Note: the PDK is modified. The flow below ran on ASAP7 with modified .lib files, in which the cells' delays, pin capacitances and power were randomly rescaled. The results are therefore not those of the original ASAP7. The other PDK files (.lef, .gds, wire RC) are unchanged.

`src/rtl/mccu_irq_ctrl_if.sv`:
```
// -----------------------------------------------------------------------------
// mccu_irq_ctrl_if
// Bundles the signals between the MCCU quota interrupt controller and its
// environment (software and the MCCU itself).
//
// Signals:
//   enable_i        block enable (also drives the MCCU enable)
//   irq_quota_i     MCCU per-core quota-exceeded level
//   mask_i          per-core mask; 1 keeps that core's pending state off irq_o
//   ack_i           per-core software acknowledge pulse
//   auto_reload_i   per-core: reload the quota on acknowledge
//   reload_value_i  per-core quota loaded on reload
//   update_quota_o  per-core one-cycle pulse to MCCU update_quota_i
//   quota_o         per-core registered value to MCCU quota_i
//   pending_o       per-core sticky pending flag
//   overrun_cnt_o   per-core saturating overrun count
//   irq_o           combined, masked interrupt (registered)
//   ts_o            per-core capture timestamp (only with MCCU_IRQ_TIMESTAMP_EN)
//
// Modports:
//   slave  - the controller side (mccu_irq_ctrl)
//   master - the environment side driving the controls
// -----------------------------------------------------------------------------
interface mccu_irq_ctrl_if #(
  parameter int N_CORES    = 2,
  parameter int DATA_WIDTH = 32,
  parameter int CNT_WIDTH  = 8
);
  logic                                  enable_i;
  logic [N_CORES-1:0]                    irq_quota_i;
  logic [N_CORES-1:0]                    mask_i;
  logic [N_CORES-1:0]                    ack_i;
  logic [N_CORES-1:0]                    auto_reload_i;
  logic [N_CORES-1:0][DATA_WIDTH-1:0]    reload_value_i;
  logic [N_CORES-1:0]                    update_quota_o;
  logic [N_CORES-1:0][DATA_WIDTH-1:0]    quota_o;
  logic [N_CORES-1:0]                    pending_o;
  logic [N_CORES-1:0][CNT_WIDTH-1:0]     overrun_cnt_o;
  logic                                  irq_o;
`ifdef MCCU_IRQ_TIMESTAMP_EN
  logic [N_CORES-1:0][DATA_WIDTH-1:0]    ts_o;

  modport slave (
    input  enable_i, irq_quota_i, mask_i, ack_i, auto_reload_i, reload_value_i,
    output update_quota_o, quota_o, pending_o, overrun_cnt_o, irq_o, ts_o
  );

  modport master (
    output enable_i, irq_quota_i, mask_i, ack_i, auto_reload_i, reload_value_i,
    input  update_quota_o, quota_o, pending_o, overrun_cnt_o, irq_o, ts_o
  );
`else
  modport slave (
    input  enable_i, irq_quota_i, mask_i, ack_i, auto_reload_i, reload_value_i,
    output update_quota_o, quota_o, pending_o, overrun_cnt_o, irq_o
  );

  modport master (
    output enable_i, irq_quota_i, mask_i, ack_i, auto_reload_i, reload_value_i,
    input  update_quota_o, quota_o, pending_o, overrun_cnt_o, irq_o
  );
`endif
endinterface

```
`src/rtl/mccu_irq_ctrl.sv`:
```
// -----------------------------------------------------------------------------
// mccu_irq_ctrl
// Turns the MCCU per-core quota-exceeded level into a sticky, maskable,
// acknowledgeable pending interrupt, optionally reloads the core's quota on
// acknowledge, and counts quota-exceeded events that arrive while an interrupt
// is still pending (overruns).
//
// Ports:
//   clk_i  system clock
//   rst_i  asynchronous, active-high reset
//   bus    mccu_irq_ctrl_if.slave (see the interface file for the signal list)
//
// Optional feature (macro MCCU_IRQ_TIMESTAMP_EN): a free-running DATA_WIDTH
// cycle counter; bus.ts_o[i] captures it whenever core i leaves IDLE for
// PENDING. With the macro undefined the counter and ts_o do not exist.
//
// Per-core FSM: IDLE -> PENDING (on rising level) -> RELOAD (ack with
// auto-reload, one cycle) -> HOLDOFF (until the level drops) -> IDLE.
// -----------------------------------------------------------------------------
module mccu_irq_ctrl #(
  parameter int N_CORES    = 2,
  parameter int DATA_WIDTH = 32,
  parameter int CNT_WIDTH  = 8
) (
  input  logic                clk_i,
  input  logic                rst_i,
  mccu_irq_ctrl_if.slave      bus
);

  typedef enum logic [1:0] {
    S_IDLE    = 2'd0,
    S_PENDING = 2'd1,
    S_RELOAD  = 2'd2,
    S_HOLDOFF = 2'd3
  } state_t;

  state_t                             r_state     [N_CORES];
  state_t                             w_state_nxt [N_CORES];
  logic [N_CORES-1:0]                 r_irq_q;
  logic [N_CORES-1:0]                 w_rise;
  logic [N_CORES-1:0]                 w_pend_nxt;
  logic [N_CORES-1:0]                 w_ack_pend;
  logic [N_CORES-1:0]                 r_pending;
  logic [N_CORES-1:0]                 r_update;
  logic [N_CORES-1:0][DATA_WIDTH-1:0] r_quota;
  logic [N_CORES-1:0][CNT_WIDTH-1:0]  r_cnt;
  logic                               r_irq;

`ifdef MCCU_IRQ_TIMESTAMP_EN
  logic [DATA_WIDTH-1:0]              r_ts_cnt;
  logic [N_CORES-1:0][DATA_WIDTH-1:0] r_ts;
`endif

  // Saturating increment for the overrun counters.
  function automatic logic [CNT_WIDTH-1:0] sat_inc(input logic [CNT_WIDTH-1:0] v);
    return (&v) ? v : v + 1'b1;
  endfunction

  // Rising edge of the MCCU level; suppressed while the block is disabled.
  assign w_rise = bus.irq_quota_i & ~r_irq_q & {N_CORES{bus.enable_i}};

  // Next-state logic. The next-state pending vector also feeds irq_o so that
  // irq_o rises in the same cycle as pending_o.
  always_comb begin
    for (int i = 0; i < N_CORES; i++) begin
      w_state_nxt[i] = r_state[i];
      w_ack_pend[i]  = 1'b0;
      case (r_state[i])
        S_IDLE: begin
          if (w_rise[i]) w_state_nxt[i] = S_PENDING;
        end
        S_PENDING: begin
          if (bus.ack_i[i]) begin
            w_ack_pend[i]  = 1'b1;
            w_state_nxt[i] = bus.auto_reload_i[i] ? S_RELOAD : S_HOLDOFF;
          end
        end
        S_RELOAD: begin
          w_state_nxt[i] = S_HOLDOFF;
        end
        S_HOLDOFF: begin
          // The MCCU level may still be high for a cycle after the quota
          // update; only a low level re-arms the core.
          if (!bus.irq_quota_i[i]) w_state_nxt[i] = S_IDLE;
        end
        default: begin
          w_state_nxt[i] = S_IDLE;
        end
      endcase
      w_pend_nxt[i] = (w_state_nxt[i] == S_PENDING);
    end
  end

  // Edge register, per-core FSMs and their registered outputs.
  always_ff @(posedge clk_i or posedge rst_i) begin
    if (rst_i) begin
      r_irq_q   <= '0;
      r_pending <= '0;
      r_update  <= '0;
      r_quota   <= '0;
      r_cnt     <= '0;
      r_irq     <= 1'b0;
      for (int i = 0; i < N_CORES; i++) begin
        r_state[i] <= S_IDLE;
      end
    end else begin
      r_irq_q   <= bus.irq_quota_i;
      r_pending <= w_pend_nxt;
      r_irq     <= |(w_pend_nxt & ~bus.mask_i);
      for (int i = 0; i < N_CORES; i++) begin
        r_state[i] <= w_state_nxt[i];
        // The update pulse and reload value are taken on the ack cycle and
        // presented during the single RELOAD cycle.
        r_update[i] <= w_ack_pend[i] & bus.auto_reload_i[i];
        if (w_ack_pend[i] && bus.auto_reload_i[i]) begin
          r_quota[i] <= bus.reload_value_i[i];
        end
        if ((r_state[i] == S_PENDING) && w_rise[i]) begin
          r_cnt[i] <= sat_inc(r_cnt[i]);
        end
      end
    end
  end

`ifdef MCCU_IRQ_TIMESTAMP_EN
  // Timestamp capture only on IDLE -> PENDING; overrun rises leave it alone.
  always_ff @(posedge clk_i or posedge rst_i) begin
    if (rst_i) begin
      r_ts_cnt <= '0;
      r_ts     <= '0;
    end else begin
      r_ts_cnt <= r_ts_cnt + 1'b1;
      for (int i = 0; i < N_CORES; i++) begin
        if ((r_state[i] == S_IDLE) && w_rise[i]) begin
          r_ts[i] <= r_ts_cnt;
        end
      end
    end
  end

  assign bus.ts_o = r_ts;
`endif

  assign bus.pending_o      = r_pending;
  assign bus.update_quota_o = r_update;
  assign bus.quota_o        = r_quota;
  assign bus.overrun_cnt_o  = r_cnt;
  assign bus.irq_o          = r_irq;

endmodule
```
`src/flat_wrapper.sv`:
```
// flat-port wrapper written by rule: the top's interface ports become plain ports
module mccu_irq_ctrl_flat 
#(
  parameter int N_CORES    = 2,
  parameter int DATA_WIDTH = 32,
  parameter int CNT_WIDTH  = 8
)
  (clk_i, rst_i, bus_enable_i, bus_irq_quota_i, bus_mask_i, bus_ack_i, bus_auto_reload_i, bus_reload_value_i, bus_update_quota_o, bus_quota_o, bus_pending_o, bus_overrun_cnt_o, bus_irq_o);
  mccu_irq_ctrl_if #(.N_CORES(N_CORES), .DATA_WIDTH(DATA_WIDTH), .CNT_WIDTH(CNT_WIDTH)) bus_i ();
  input  logic clk_i;
  input  logic rst_i;
  input wire logic [$bits(bus_i.enable_i)-1:0] bus_enable_i;
  input wire logic [$bits(bus_i.irq_quota_i)-1:0] bus_irq_quota_i;
  input wire logic [$bits(bus_i.mask_i)-1:0] bus_mask_i;
  input wire logic [$bits(bus_i.ack_i)-1:0] bus_ack_i;
  input wire logic [$bits(bus_i.auto_reload_i)-1:0] bus_auto_reload_i;
  input wire logic [$bits(bus_i.reload_value_i)-1:0] bus_reload_value_i;
  output wire logic [$bits(bus_i.update_quota_o)-1:0] bus_update_quota_o;
  output wire logic [$bits(bus_i.quota_o)-1:0] bus_quota_o;
  output wire logic [$bits(bus_i.pending_o)-1:0] bus_pending_o;
  output wire logic [$bits(bus_i.overrun_cnt_o)-1:0] bus_overrun_cnt_o;
  output wire logic [$bits(bus_i.irq_o)-1:0] bus_irq_o;
  assign bus_i.enable_i = bus_enable_i;
  assign bus_i.irq_quota_i = bus_irq_quota_i;
  assign bus_i.mask_i = bus_mask_i;
  assign bus_i.ack_i = bus_ack_i;
  assign bus_i.auto_reload_i = bus_auto_reload_i;
  assign bus_i.reload_value_i = bus_reload_value_i;
  assign bus_update_quota_o = bus_i.update_quota_o;
  assign bus_quota_o = bus_i.quota_o;
  assign bus_pending_o = bus_i.pending_o;
  assign bus_overrun_cnt_o = bus_i.overrun_cnt_o;
  assign bus_irq_o = bus_i.irq_o;
  mccu_irq_ctrl #(.N_CORES(N_CORES), .DATA_WIDTH(DATA_WIDTH), .CNT_WIDTH(CNT_WIDTH)) u_core (.clk_i(clk_i), .rst_i(rst_i), .bus(bus_i));
endmodule
```
`config.mk`:
```
export PLATFORM = asap7
export DESIGN_NAME = mccu_irq_ctrl_flat
export DESIGN_NICKNAME = d
export VERILOG_FILES = /design/src/rtl/mccu_irq_ctrl_if.sv /design/src/rtl/mccu_irq_ctrl.sv /design/src/flat_wrapper.sv
export SDC_FILE = /design/constraint.sdc
export NUM_CORES = 1
export LEC_CHECK = 0
export ABC_AREA = 1
export BC_NLDM_LIB_FILES = /design/modified/asap7sc7p5t_AO_RVT_FF_nldm_211120.lib /design/modified/asap7sc7p5t_INVBUF_RVT_FF_nldm_220122.lib /design/modified/asap7sc7p5t_OA_RVT_FF_nldm_211120.lib /design/modified/asap7sc7p5t_SIMPLE_RVT_FF_nldm_211120.lib /design/modified/asap7sc7p5t_SEQ_RVT_FF_nldm_220123.lib
export BUFFER_PORTS_ARGS = -buffer_cell BUFx2_ASAP7_75t_R
export CAP_MARGIN = 20
export CORE_MARGIN = 2
export CORE_UTILIZATION = 34
export CORNER = BC
export DETAILED_ROUTE_END_ITERATION = 10
export PLACE_DENSITY = 0.6
export SYNTH_ARGS = -nofsm -noshare
export SYNTH_HDL_FRONTEND = slang
export SYNTH_SLANG_ARGS = --single-unit
```
`constraint.sdc`:
```
# times in ps, capacitances in fF
create_clock -name clk_i -period 400 [get_ports clk_i]
set_input_delay 80 -clock clk_i [delete_from_list [all_inputs] [get_ports clk_i]]
set_output_delay 80 -clock clk_i [all_outputs]
set_load 10 [all_outputs]
```
`asap7_excerpts/config.mk`:
```
# Some lines of asap7/config.mk
# A value set with ?= is a default, which the design's own settings replace.
export DONT_USE_CELLS          = *x1p*_ASAP7* *xp*_ASAP7*
export DONT_USE_CELLS          += SDF* ICG*
export MIN_ROUTING_LAYER       ?= M2
export MIN_CLK_ROUTING_LAYER   ?= M4
export MAX_ROUTING_LAYER       ?= M7
```
`asap7_excerpts/tech.lef`:
```
# Some lines of asap7/lef/asap7_tech_1x_201209.lef
LAYER M2
  TYPE ROUTING ;
  DIRECTION HORIZONTAL ;
  WIDTH 0.018 ;
  PITCH 0.045 0.036 ;
END M2
LAYER M3
  TYPE ROUTING ;
  DIRECTION VERTICAL ;
  PITCH 0.036 ;
  WIDTH 0.018 ;
END M3
LAYER M4
  TYPE ROUTING ;
  DIRECTION HORIZONTAL ;
  PITCH 0.048 ;
  WIDTH 0.024 ;
END M4
LAYER M5
  TYPE ROUTING ;
  DIRECTION VERTICAL ;
  PITCH 0.048 ;
  WIDTH 0.024 ;
END M5
LAYER M6
  TYPE ROUTING ;
  DIRECTION HORIZONTAL ;
  PITCH 0.064 ;
  WIDTH 0.032 ;
END M6
LAYER M7
  TYPE ROUTING ;
  DIRECTION VERTICAL ;
  PITCH 0.064 ;
  WIDTH 0.032 ;
  TYPE ROUTING ;
  DIRECTION VERTICAL ;
END M7
# Some lines of asap7/lef/asap7sc7p5t_28_R_1x_220121a.lef
SITE asap7sc7p5t
  CLASS CORE ;
  SIZE 0.054 BY 0.270 ;
END asap7sc7p5t
```
`asap7_excerpts/setRC.tcl`:
```
# Some lines of asap7/setRC.tcl
# kohm/um and fF/um, for estimates until the routed wires are extracted.
set_layer_rc -layer M2 -resistance 4.62311E-02 -capacitance 1.84542E-01
set_layer_rc -layer M3 -resistance 3.63251E-02 -capacitance 1.53955E-01
set_layer_rc -layer M4 -resistance 2.03083E-02 -capacitance 1.89434E-01
set_layer_rc -layer M5 -resistance 1.93005E-02 -capacitance 1.71593E-01
set_layer_rc -layer M6 -resistance 1.18619E-02 -capacitance 1.76146E-01
set_layer_rc -layer M7 -resistance 1.25311E-02 -capacitance 1.47030E-01
set_wire_rc -signal -resistance 3.23151E-02 -capacitance 1.73323E-01
set_wire_rc -clock -resistance 5.13971E-02 -capacitance 1.44549E-01
```
`asap7_excerpts/modified/cells.lib`:
```
/* Modified .lib (not the original ASAP7 values) */
/* An excerpt, not the whole library; the values are the modified ones that the flow read. Cells:
   for some kinds of gate, the type with the most instances after synthesis (run 1). Some cells of
   the worst setup path after synthesis (run 1) are included. Delay tables are given for some arcs
   of that path, cut to the rows and columns near its slews and loads. The other tables are samples,
   cut to their first index points. All files have the units and conditions of the first. Other
   cells, attributes and tables are omitted. */
/* /design/modified/asap7sc7p5t_AO_RVT_FF_nldm_211120.lib (modified) */
library (asap7sc7p5t_AO_RVT_FF_nldm_211120) {
  delay_model : table_lookup;
  capacitive_load_unit (1,ff);
  leakage_power_unit : "1pW";
  time_unit : "1ps";
  voltage_unit : "1V";
  nom_voltage : 0.77;
  lu_table_template (delay_template_7x7_x1) {
    variable_1 : input_net_transition;
    variable_2 : total_output_net_capacitance;
  }
  cell (AO21x2_ASAP7_75t_R) {
    area : 0.10206;
    leakage_power () {
      value : 116.745;
    }
    pin (Y) {
      direction : output;
      function : "(A1 * A2) + (B)";
      timing () {
        related_pin : "A1";
        timing_sense : positive_unate;
        timing_type : combinational;
        cell_rise (delay_template_7x7_x1) {
          index_1 ("5, 10, 20");
          index_2 ("1.44, 2.88");
          values ( \
            "15.58, 18.2124", \
            "16.5436, 19.1754", \
            "18.3576, 20.9843" \
          );
        }
      }
    }
    pin (A1) {
      direction : input;
      capacitance : 0.52669;
    }
    pin (A2) {
      direction : input;
      capacitance : 0.540224;
    }
    pin (B) {
      direction : input;
      capacitance : 0.540439;
    }
  }
}
/* /design/modified/asap7sc7p5t_INVBUF_RVT_FF_nldm_220122.lib (modified) */
library (asap7sc7p5t_INVBUF_RVT_FF_nldm_211120) {
  lu_table_template (delay_template_7x7_x1) {
    variable_1 : input_net_transition;
    variable_2 : total_output_net_capacitance;
  }
  power_lut_template (power_template_7x7_x1) {
    variable_1 : input_transition_time;
    variable_2 : total_output_net_capacitance;
  }
  cell (BUFx12f_ASAP7_75t_R) {
    area : 0.26244;
    leakage_power () {
      value : 349.646;
    }
    pin (Y) {
      direction : output;
      function : "A";
      timing () {
        related_pin : "A";
        timing_sense : positive_unate;
        timing_type : combinational;
        cell_rise (delay_template_7x7_x1) {
          index_1 ("5, 10");
          index_2 ("5.76, 11.52, 23.04");
          values ( \
            "12.5934, 14.5829, 18.0229", \
            "14.2204, 16.2056, 19.6425" \
          );
        }
      }
    }
    pin (A) {
      direction : input;
      capacitance : 2.5237;
    }
  }
  cell (INVx1_ASAP7_75t_R) {
    area : 0.04374;
    leakage_power () {
      value : 28.0499;
    }
    pin (Y) {
      direction : output;
      function : "!A";
      timing () {
        related_pin : "A";
        timing_sense : negative_unate;
        timing_type : combinational;
        cell_rise (delay_template_7x7_x1) {
          index_1 ("40, 80, 160");
          index_2 ("11.52, 23.04");
          values ( \
            "74.7855, 123.949", \
            "97.3004, 146.637", \
            "131.373, 191.714" \
          );
        }
      }
      internal_power () {
        related_pin : "A";
        rise_power (power_template_7x7_x1) {
          index_1 ("5, 10");
          index_2 ("0.72, 1.44");
          values ( \
            "0.176409, 0.181685", \
            "0.169851, 0.173027" \
          );
        }
      }
    }
    pin (A) {
      direction : input;
      capacitance : 0.581159;
    }
  }
}
/* /design/modified/asap7sc7p5t_OA_RVT_FF_nldm_211120.lib (modified) */
library (asap7sc7p5t_OA_RVT_FF_nldm_211120) {
  lu_table_template (delay_template_7x7_x1) {
    variable_1 : input_net_transition;
    variable_2 : total_output_net_capacitance;
  }
  cell (OAI21x1_ASAP7_75t_R) {
    area : 0.11664;
    leakage_power () {
      value : 70.5124;
    }
    pin (Y) {
      direction : output;
      function : "(!A1 * !A2) + (!B)";
      timing () {
        related_pin : "A1";
        timing_sense : negative_unate;
        timing_type : combinational;
        cell_rise (delay_template_7x7_x1) {
          index_1 ("5, 10, 20");
          index_2 ("0.72, 1.44");
          values ( \
            "10.5213, 13.1653", \
            "12.5987, 15.2013", \
            "16.0658, 19.2848" \
          );
        }
      }
    }
    pin (A1) {
      direction : input;
      capacitance : 1.43748;
    }
    pin (A2) {
      direction : input;
      capacitance : 1.25155;
    }
    pin (B) {
      direction : input;
      capacitance : 1.59951;
    }
  }
}
/* /design/modified/asap7sc7p5t_SIMPLE_RVT_FF_nldm_211120.lib (modified) */
library (asap7sc7p5t_SIMPLE_RVT_FF_nldm_250407) {
  lu_table_template (delay_template_7x7) {
    variable_1 : input_net_transition;
    variable_2 : total_output_net_capacitance;
  }
  power_lut_template (power_template_7x7) {
    variable_1 : input_transition_time;
    variable_2 : total_output_net_capacitance;
  }
  cell (NAND2x1_ASAP7_75t_R) {
    area : 0.08748;
    cell_leakage_power : 92.0087;
    leakage_power () {
      value : 92.0087;
    }
    pin (Y) {
      direction : output;
      function : "(!A) + (!B)";
      timing () {
        related_pin : "A";
        timing_sense : negative_unate;
        timing_type : combinational;
        cell_rise (delay_template_7x7) {
          index_1 ("5, 10");
          index_2 ("0.72, 1.44, 2.88");
          values ( \
            "8.22024, 10.3426, 14.4683", \
            "9.95762, 12.0927, 16.2464" \
          );
        }
      }
    }
    pin (A) {
      direction : input;
      capacitance : 0.917133;
    }
    pin (B) {
      direction : input;
      capacitance : 0.918467;
    }
  }
  cell (NOR2x1_ASAP7_75t_R) {
    area : 0.08748;
    cell_leakage_power : 64.6808;
    leakage_power () {
      value : 64.6808;
    }
    pin (Y) {
      direction : output;
      function : "(!A * !B)";
      timing () {
        related_pin : "A";
        timing_sense : negative_unate;
        timing_type : combinational;
        cell_rise (delay_template_7x7) {
          index_1 ("5, 10, 20");
          index_2 ("0.72, 1.44");
          values ( \
            "7.2763, 9.30214", \
            "8.58328, 10.6738", \
            "10.2671, 12.7595" \
          );
        }
      }
      internal_power () {
        related_pin : "B";
        rise_power (power_template_7x7) {
          index_1 ("5, 10, 20");
          index_2 ("0.72, 1.44");
          values ( \
            "0.49536, 0.506808", \
            "0.482633, 0.492126", \
            "0.480383, 0.4852" \
          );
        }
      }
    }
    pin (A) {
      direction : input;
      capacitance : 0.936918;
    }
    pin (B) {
      direction : input;
      capacitance : 0.949603;
    }
  }
  cell (OR2x2_ASAP7_75t_R) {
    area : 0.08748;
    cell_leakage_power : 135.635;
    leakage_power () {
      value : 135.635;
    }
    pin (Y) {
      direction : output;
      function : "(A) + (B)";
      timing () {
        related_pin : "A";
        timing_sense : positive_unate;
        timing_type : combinational;
        cell_rise (delay_template_7x7) {
          index_1 ("5, 10");
          index_2 ("1.44, 2.88");
          values ( \
            "13.998, 16.3062", \
            "15.5275, 17.8297" \
          );
        }
      }
    }
    pin (A) {
      direction : input;
      capacitance : 0.574119;
    }
    pin (B) {
      direction : input;
      capacitance : 0.572042;
    }
  }
  cell (TIEHIx1_ASAP7_75t_R) {
    area : 0.04374;
    cell_leakage_power : 0.67458;
    leakage_power () {
      value : 0.67458;
    }
    pin (H) {
      direction : output;
      function : "1";
    }
  }
  cell (XOR2x2_ASAP7_75t_R) {
    area : 0.16038;
    cell_leakage_power : 168.76;
    leakage_power () {
      value : 168.76;
    }
    pin (Y) {
      direction : output;
      function : "(A * !B) + (!A * B)";
      timing () {
        related_pin : "A";
        timing_sense : non_unate;
        timing_type : combinational;
        cell_rise (delay_template_7x7) {
          index_1 ("5, 10");
          index_2 ("1.44, 2.88");
          values ( \
            "28.8692, 32.1002", \
            "30.703, 33.9391" \
          );
        }
      }
    }
    pin (A) {
      direction : input;
      capacitance : 0.926118;
    }
    pin (B) {
      direction : input;
      capacitance : 1.00602;
    }
  }
}
/* /design/modified/asap7sc7p5t_SEQ_RVT_FF_nldm_220123.lib (modified) */
library (asap7sc7p5t_SEQ_RVT_FF_nldm_220123) {
  lu_table_template (delay_template_7x7) {
    variable_1 : input_net_transition;
    variable_2 : total_output_net_capacitance;
  }
  power_lut_template (passive_power_template_7x1) {
    variable_1 : input_transition_time;
  }
  cell (DFFASRHQNx1_ASAP7_75t_R) {
    area : 0.37908;
    leakage_power () {
      value : 204.018;
    }
    pin (QN) {
      direction : output;
      function : "IQN";
      timing () {
        related_pin : "CLK";
        timing_sense : non_unate;
        timing_type : rising_edge;
        cell_fall (delay_template_7x7) {
          index_1 ("5, 10, 20");
          index_2 ("2.88, 5.76");
          values ( \
            "61.2511, 73.8708", \
            "63.2658, 75.8816", \
            "66.9398, 79.5563" \
          );
        }
      }
    }
    pin (CLK) {
      direction : input;
      capacitance : 0.472963;
      internal_power () {
        when : "(!D * !RESETN * !SETN * !QN)";
        rise_power (passive_power_template_7x1) {
          index_1 ("5, 10");
          values ( \
            "0.24084, 0.237355" \
          );
        }
      }
    }
    pin (D) {
      direction : input;
      capacitance : 0.586023;
    }
    pin (RESETN) {
      direction : input;
      capacitance : 0.754734;
    }
    pin (SETN) {
      direction : input;
      capacitance : 1.09459;
    }
    ff (IQN,IQNN) {
      clear : "!SETN";
      clocked_on : "CLK";
      next_state : "!D";
      preset : "!RESETN";
    }
  }
}
```
(results with the modified .lib)
Cells and area after synthesis (run 1), for the excerpt's cell types
cells by type
  cell type         count  area (um2)
  INVx1             101    4.418
  NOR2x1            94     8.223
  DFFASRHQNx1       91     34.496
  AO21x2            32     3.266
  NAND2x1           22     1.925
  BUFx12f           6      1.575
  XOR2x2            4      0.642
  OR2x2             3      0.262
  OAI21x1           1      0.117
  TIEHIx1           1      0.044
  other types (14)  91     10.235
  all cells         446    65.202

Cell delays on the worst setup path before layout (run 1)
No wires, ideal clock.

launch
  path kind = reg2out
  launch clock arrival = 0.0 ps

arcs
  cell type    pins     edge in and out  input slew (ps)  fanout  load capacitance (fF)  cell delay (ps)  arrival at the output (ps)
  DFFASRHQNx1  CLK->QN  rise->fall       0.0              4       5.05                   68.7             68.7
  INVx1        A->Y     fall->rise       48.6             3       11.82                  80.9             149.7

end of the path
  data arrival time = 149.7 ps
  data required time = 320.0 ps
  path slack = 170.3 ps

(results with the modified .lib)
==> results of run 1 <==
==> through the flow <==
stage / hold WS, ps / util [%] / std cells
5_1_grt: 17.50 / 44.92 / 799
3_3_place_gp: 52.61 / 43.95 / 783
4_1_cts: 19.71 / 44.92 / 799
6_report: 22.47 / 44.92 / 799
2_1_floorplan: 51.28 / - / 536
3_5_place_dp: 53.94 / 43.95 / 783
==> synth_stat cells, types with 2 or more instances <==
cell type	instances
AO21x1	32
BUFx3	6
DFFASRHQNx1	91
NOR2x2	3
AOI211x1	6
BUFx4f	2
INVx1	101
OR2x2	3
INVx2	5
NAND3x1	5
NAND2x1	22
NOR2x1	94
AOI21x1	17
INVx3	3
XOR2x2	4
AO21x2	32
BUFx12f	6
NOR3x1	8
==> flip-flops by register name, indices dropped and copies added (netlist names) <==
| signal | count |
|---|---|
| u_core.bus.quota_o | 64 |
| u_core.bus.overrun_cnt_o | 16 |
| u_core.r_state | 4 |
| u_core.bus.pending_o | 2 |
| u_core.bus.update_quota_o | 2 |
| u_core.r_irq_q | 2 |
| u_core.bus.irq_o | 1 |
==> worst reg2reg max path: stages, from the launching register on <==
cell         delay (ps)
DFFASRHQNx1          71
INVx3                18
NOR2x2               16
INVx2                12
OR2x2                17
INVx3                43
BUFx6f               53
NOR2x1               16
AO21x2               14
==> per-layer routing <==
| layer | wire length (um) | up-vias |
|---|---|---|
| M7 | 0 | - |
| M6 | 0 | 0 |
| M5 | 126 | 0 |
| M4 | 159 | 112 |
| M3 | 618 | 264 |
| M2 | 554 | 2259 |
| M1 | - | 1729 |
==> path summary, 6_finish.rpt <==
kind	slack, ps	to
worst max-delay path	115	bus_overrun_cnt_o[12]
worst min-delay path	22	u_core.r_irq_q[1]
worst max register to register	125	u_core.bus.quota_o[37]
worst min register to register	51	u_core.bus.overrun_cnt_o[6]
max in group asynchronous	241	u_core.bus.quota_o[58]
min in group asynchronous	47	u_core.bus.quota_o[60]
==> power groups by stage <==
stage / clock network, W / logic (W) / registers (W)
after floorplan: 0 / 0.00101 / 0.000514
after global placement: 0 / 0.00122 / 0.000524
after detailed placement: 0 / 0.00122 / 0.000525
after CTS: 0.000216 / 0.00123 / 0.000518
after global routing: 0.000225 / 0.00126 / 0.000528
final: 0.000209 / 0.00121 / 0.000517
==> cell families (layout without fill, tap and decap cells) <==
kind of cell	after synthesis	in the layout	synth area share (%)
and+or+nand+nor	137	137	20.51
buffers and inverters	124	287	11.25
DFF	91	91	52.91
AOI/OAI and AO/OA	89	89	14.29
xor gates and xnor gates	4	4	0.9839
other	1	91	0.06708
==> area by class of cell <==
class	instances	area [sq um]
flip-flops and latches	91	34.50
fillers	970	102.4
multi-input cells	230	23.33
clock buffers	11	1.385
well taps	100	2.916
inverters	109	4.957
tie cells	91	3.980
clock inverters	5	0.4082
repair buffers	162	12.03
==> layout by cell type, fill, tap and decap left out <==
master and n:
AO21x1 32, AO21x2 32, AOI211x1 6, AOI21x1 17, BUFx12 2, BUFx2 159
BUFx4 9, BUFx6f 3, DFFASRHQNx1 91, INVx1 100, INVx2 5, INVx3 8
INVx6 1, NAND2x1 22, NAND2x2 1, NAND3x1 5, NOR2x1 94, NOR2x2 3
NOR3x1 8, NOR3x2 1, OA21x2 1, OAI21x1 1, OR2x2 3, TIEHIx1 91
XOR2x2 4
==> out/metrics.csv, run 1 <==
metric,value,unit
outcome,finished clean,
Layout area overhead,28.06,%
routability cong.,0.5456,
Seq pwr share,26.7,%
port bufs,159,
clk root buf,BUFx4,
M4 usage,3.147,%
Reg2Reg Launch Point,u_core.r_state[1],
Slew @ Worst Pin,161.0,ps
die height,17.85,um
"Hold-fix buffers, CTS",0,
Antenna diodes,0,
max-cap violations,0,
area post-placement,81.71,sq um
ys async rst share,100.0,%
overall power,0.001938,W
largest net degree at the start of global routing,49,
crit-path leading delay family,flip-flops,
post-CTS setup buffers,0,
Slew Limit Fails,0,
M3 usage,9.879,%
period utilization,71.17,%
Worst EP required,320,ps
Num CTS Buffers,9,
cell area after layout,83.50,sq um
CP max stage delay,78,ps
Crit. Startpoint,u_core.bus.overrun_cnt_o[12],
final hold violations,0,
Leak,36.03,nW
Vias/cell,5.462,
Finish-stage setup viols,0,
YS warnings,1,
Worst setup SP type,flip-flop,
CTS resizes,0,
Final TNS setup,0,ps
"worst slack, placed",134.5,ps
ranking of synthesized cells by area,"DFFASRHQNx1, NOR2x1, INVx1",
sinks on the clock net,91,
GRT overflow,0,
clock power share,10.8,%
synthesized instance count,446,
FP Rows,50,
total vias in the final route,4364,
GR peak layer,M2,
H-tree depth,3,
minimum clock period,284.7,ps
"Buf+Inv Stages, Crit Path",2,
critical path cell sequence,INVx1 -> BUFx2,
Synth area leader,DFFASRHQNx1,
fmax,3513,MHz
Syn Area/Cell,0.1462,sq um
flip-flop and latch count after synthesis,91,
WL/cell,1.824,um
final net count,769,
Yosys top cell area share,52.91,%
switching fraction of total power,53.48,%
Hold Crit Start,bus_irq_quota_i[1],
Sw Pwr,0.001036,W
CTS max path bufs,2,
IO Count,160,
Worst path depth,2,
RSZ-0062 raised after global routing,no,
Crit Path Class,reg2out,
Hold Path Depth,1,
slowest library cell on the worst path,DFFASRHQNx1,
Die ar.,318.6,sq um
internal power,0.0009014,W
worst setup margin,115.3,ps
synthesized area,65.20,sq um
TritonCTS clock tree,built,
final wirelength,1457,um
GRT Total Usage,5.549,%
Worst Path Max Fanout,4,
M2 Usage GRT,11.49,%
drt first pass iters,2,
worst clock skew,3.135,ps
Core Footprint,185.9,sq um
Starting Density,35.07,%
Peak VDD IR,3872,uV
"Reg clk slew, reported paths",20,ps
Tightest Hold Check Type,in2reg,
first-pass GRT wire length,2266,um
Slew HR,49.68,%
Pwr Density,23210,nW/um^2
ratio of cells with drive above 1 in the final layout,33.19,%
vias in the first global route,4252,
top_reg_cell synth,DFFASRHQNx1,
Worst setup EP type,output pin,
clock latency on the worst-skew pair,51,ps
antenna-violating nets left,0,
DR iter-0 viols,64,
Comb power frac,62.6,%
R2R cell count,8,
Worst Path Arrival,205,ps
Die X,17.85,um
post-DP HPWL,1160,um
Synth cell types,24,
DRC viols,0,
"Seq/Total Area, Yosys",52.91,%
Power figures use the tool's default switching activity.
==> inputs of run 2 (changes only) <==
- clock period: 400 -> 298 ps (I/O delays scaled with it)
(results with the modified .lib)
==> out/metrics.csv, run 2 (synthesized netlist as in run 1, its figures left out) <==
metric,value,unit
Slew @ Worst Pin,117.2,ps
Sw Pwr,0.001399,W
CP max stage delay,79,ps
period utilization,89.52,%
H-tree depth,3,
FP Rows,50,
overall power,0.002608,W
Comb power frac,62.6,%
clk root buf,BUFx4,
Hold Path Depth,2,
sinks on the clock net,91,
slowest library cell on the worst path,DFFASRHQNx1,
antenna-violating nets left,0,
Antenna diodes,0,
critical path cell sequence,INVx1 -> BUFx2,
IO Count,160,
Pwr Density,31030,nW/um^2
final net count,775,
Finished Core Util,45.22,%
internal power,0.001210,W
minimum clock period,266.8,ps
die height,17.85,um
"reg-to-reg slack, setup",53,ps
GRT overflow,0,
CTS max path bufs,2,
M4 wire len,173,um
Die ar.,318.6,sq um
clock latency on the worst-skew pair,52,ps
final wirelength,1492,um
Final TNS setup,0,ps
RR Endpoint,u_core.bus.quota_o[34],
post-DP HPWL,1209,um
Worst Path Arrival,207,ps
Crit Path Class,reg2out,
cell area after layout,84.05,sq um
max FFs per register,64,
first-pass GRT wire length,2338,um
R2R cell count,8,
"commonest non-fill, non-tap cell in the layout",BUFx2,
total vias in the final route,4421,
Slew HR,63.39,%
Reg2Reg Launch Point,u_core.r_state[1],
Vias/cell,5.492,
GRT Total Usage,5.696,%
vias in the first global route,4362,
largest net degree at the start of global routing,37,
Worst setup SP type,flip-flop,
Layout area overhead,28.91,%
M3 Wirelength,621,um
DRC viols,0,
DR iter-0 viols,73,
TritonCTS clock tree,built,
Hold Crit Endpoint,u_core.bus.quota_o[51],
area post-placement,82.11,sq um
Finish-stage setup viols,0,
outcome,finished clean,
Core Footprint,185.9,sq um
clock power share,10.8,%
Seq pwr share,26.6,%
fmax,3749,MHz
worst clock skew,3.429,ps
WL/cell,1.853,um
"commonest non-fill, non-tap cells in the layout","BUFx2, INVx1, NOR2x1",
Num CTS Buffers,9,
drt first pass iters,4,
Routed M2 length,576,um
Hold Crit Start,bus_reload_value_i[51],
RSZ-0062 raised after global routing,no,
port bufs,159,
Die X,17.85,um
switching fraction of total power,53.62,%
"Buf+Inv Stages, Crit Path",2,
"Reg clk slew, reported paths",22,ps
final hold violations,0,
max-cap violations,0,
Worst Path Max Fanout,4,
Slew Limit Fails,0,
crit-path leading delay family,flip-flops,
routability cong.,0.5390,
Starting Density,35.07,%
Leak,36.35,nW
Peak VDD IR,5596,uV
Tightest Hold Check Type,in2reg,
Worst setup EP type,output pin,
ratio of cells with drive above 1 in the final layout,33.76,%
Worst EP required,238,ps
[run 2: cell types whose count changed in the layout (fill, tap and decap cells not counted), sizes merged]
cell | before | now
BUF | 173 | 180
INV | 114 | 113
[run 2: cell type report]
type | instances | area, sq um
Fill cell | 991 | 101.8
Sequential cell | 91 | 34.50
Multi-Input combinational cell | 230 | 23.33
Timing Repair Buffer | 168 | 12.58
Inverter | 109 | 4.957
Tie cell | 91 | 3.980
Tap cell | 100 | 2.916
Clock buffer | 12 | 1.400
Clock inverter | 4 | 0.3937
[run 2: worst max path at each step]
| stage | startpoint | depth (start not counted) | end |
|---|---|---|---|
| 6_report | u_core.bus.overrun_cnt_o[12] | 2 | bus_overrun_cnt_o[12] |
| 5_1_grt | u_core.bus.overrun_cnt_o[12] | 2 | bus_overrun_cnt_o[12] |
| 4_1_cts | u_core.bus.overrun_cnt_o[12] | 2 | bus_overrun_cnt_o[12] |
| 3_5_place_dp | bus_enable_i | 7 | u_core.bus.overrun_cnt_o[6] |
| 3_3_place_gp | bus_enable_i | 7 | u_core.bus.overrun_cnt_o[6] |
| 2_1_floorplan | u_core.bus.overrun_cnt_o[10] | 4 | u_core.bus.overrun_cnt_o[10] |
[run 2: timing repair]
| action | 4_1_cts | 5_1_grt |
|---|---|---|
| hold buffers | 1 | 1 |
| setup buffers | 0 | 0 |
| resized for setup | 0 | 0 |
| hold endpoints to repair | 1 | 1 |
[run 2: per-layer routing]
metal  up-vias  GRT usage, %  part of all wire, %
M6           0             0                    0
M4         100         3.256                   12
M3         245         9.721                   42
M1        1741             -                    -
M7           -             0                    0
M5           4         3.288                  8.1
M2        2331         12.15                   39
[run 2: worst register-to-register path, stage delays in order (launching register included)]
cell	delay, ps
DFFASRHQNx1	71
INVx3	18
NOR2x2	16
INVx2	12
OR2x2	16
INVx3	23
BUFx6f	35
NOR2x1	22
AO21x2	14
[run 2: power groups by stage]
stage	logic, W	clock network, W	registers [W]
global route	0.00169	0.000302	0.000710
detailed placement	0.00165	0	0.000706
floorplan	0.00136	0	0.000688
CTS	0.00165	0.000290	0.000697
finish	0.00163	0.000281	0.000695
global placement	0.00164	0	0.000703
[run 2: metrics by stage]
| stage | hold WS, ps | setup slack [ps] | std cells |
|---|---|---|---|
| finish | 14.61 | 31.24 | 805 |
| global route | 9.804 | 22.05 | 805 |
| CTS | 1.325 | 27.20 | 804 |
| detailed placement | 54.56 | 61.17 | 787 |
| global placement | 52.82 | 63.47 | 787 |
| floorplan | 46.54 | 82.16 | 536 |
==> inputs of run 3 (changes only) <==
- RECOVER_POWER: not set -> 100
(results with the modified .lib)
==> out/metrics.csv, run 3 (synthesized netlist as in run 1, its figures left out) <==
metric,value,unit
outcome,finished clean,
RSZ-0062 raised after global routing,no,
sinks on the clock net,91,
Tightest Hold Check Type,in2reg,
largest net degree at the start of global routing,37,
crit-path leading delay family,buffers and inverters,
Leak,35.78,nW
antenna-violating nets left,0,
Placed Cells,787,
CTS resizes,0,
FP Rows,50,
GRT Total Usage,5.696,%
"Buf+Inv Stages, Crit Path",4,
"commonest non-fill, non-tap cell in the layout",BUFx2,
Layout area overhead,27.97,%
Pwr Density,31120,nW/um^2
final hold violations,0,
max-cap violations,0,
"non-filler cells, final",805,
"Reg clk slew, reported paths",22,ps
critical path cell sequence,INVx3 -> NOR2x1 -> INVx2 -> OR2x2 -> INVx3 -> BUFx2 -> AO21x2,
max FFs per register,64,
"commonest non-fill, non-tap cells in the layout","BUFx2, INVx1, NOR2x1",
Die X,17.85,um
post-DP HPWL,1209,um
Worst EP required,334,ps
Finish-stage setup viols,0,
cell area after layout,83.44,sq um
area post-placement,82.11,sq um
Num CTS Buffers,9,
die height,17.85,um
Peak VDD IR,5586,uV
Die ar.,318.6,sq um
IO Count,160,
ratio of cells with drive above 1 in the final layout,32.77,%
first-pass GRT wire length,2338,um
final net count,775,
final wirelength,1493,um
fmax,3624,MHz
CP max stage delay,71,ps
worst clock skew,3.493,ps
slowest library cell on the worst path,DFFASRHQNx1,
period utilization,92.59,%
"most used cell, CP",INVx3,
DRC viols,0,
clk root buf,BUFx4,
drt first pass iters,4,
Worst Path Max Fanout,36,
Final TNS setup,0,ps
clock latency on the worst-skew pair,52,ps
vias in the first global route,4362,
TritonCTS clock tree,built,
Crit Path Class,reg2reg,
WL/cell,1.855,um
Worst setup EP type,flip-flop,
total vias in the final route,4429,
Slew HR,3.915,%
Hold Slack,14.68,ps
GRT overflow,0,
worst setup margin,22.07,ps
Worst setup SP type,flip-flop,
Vias/cell,5.502,
routability cong.,0.5390,
CTS max path bufs,2,
Core Footprint,185.9,sq um
H-tree depth,3,
Slew Limit Fails,0,
minimum clock period,275.9,ps
Starting Density,35.07,%
DR iter-0 viols,77,
"worst slack, placed",61.17,ps
Antenna diodes,0,
port bufs,159,
Worst Path Arrival,312,ps
Slew @ Worst Pin,307.5,ps
## run 3: cell types whose count changed in the layout (fill, tap and decap cells not counted)
cell    delta
BUFx2      +7
INVx1      +5
BUFx6f     -4
INVx2      -4
BUFx3      -3
INVx3      -1
NOR2x1     +1
NOR2x2     -1
NOR3x1     +1
NOR3x2     -1
## run 3: routing by layer
layer,GRT usage [%],vias up,routed length (um)
M3,9.721,251,618
M1,-,1742,-
M6,0,0,0
M7,0,-,0
M5,3.288,4,121
M4,3.256,99,174
M2,12.15,2333,578
## run 3: through the flow
stage	util (%)	power [W]
after floorplan	-	0.002045
after global placement	44.17	0.002340
after detailed placement	44.17	0.002354
after CTS	45.18	0.002638
after global routing	44.89	0.002695
final	44.89	0.002597
## run 3: worst paths after layout
check	from	to	slack [ps]	cells past startpoint
min	bus_reload_value_i[21]	u_core.bus.quota_o[21]	15	2
min in group asynchronous	rst_i	u_core.bus.pending_o[0]	74	2
min reg2reg	u_core.bus.overrun_cnt_o[7]	u_core.bus.overrun_cnt_o[6]	54	1
max in group asynchronous	rst_i	u_core.bus.quota_o[20]	81	3
max	u_core.r_state[1]	u_core.bus.quota_o[46]	22	7
max reg2reg	u_core.r_state[1]	u_core.bus.quota_o[46]	22	7
## run 3: power breakdown
part	switching [W]	total [W]	internal (W)
sequential	0.000155	0.000691	0.000536
combinational	0.00108	0.00162	0.000543
clock	0.000155	0.000281	0.000126
total	0.00139	0.00260	0.00120
## run 3: area by class of cell
| cell class | count | area [sq um] |
|---|---|---|
| fillers | 1005 | 102.5 |
| flip-flops and latches | 91 | 34.50 |
| multi-input cells | 230 | 23.14 |
| repair buffers | 168 | 12.25 |
| inverters | 109 | 4.870 |
| tie cells | 91 | 3.980 |
| well taps | 100 | 2.916 |
| clock buffers | 12 | 1.400 |
| clock inverters | 4 | 0.3937 |
## run 3: what timing repair did
| action | CTS | global route |
|---|---|---|
| endpoints found under the hold margin | 1 | 1 |
| hold buffers | 1 | 1 |
| setup buffers | 0 | 0 |
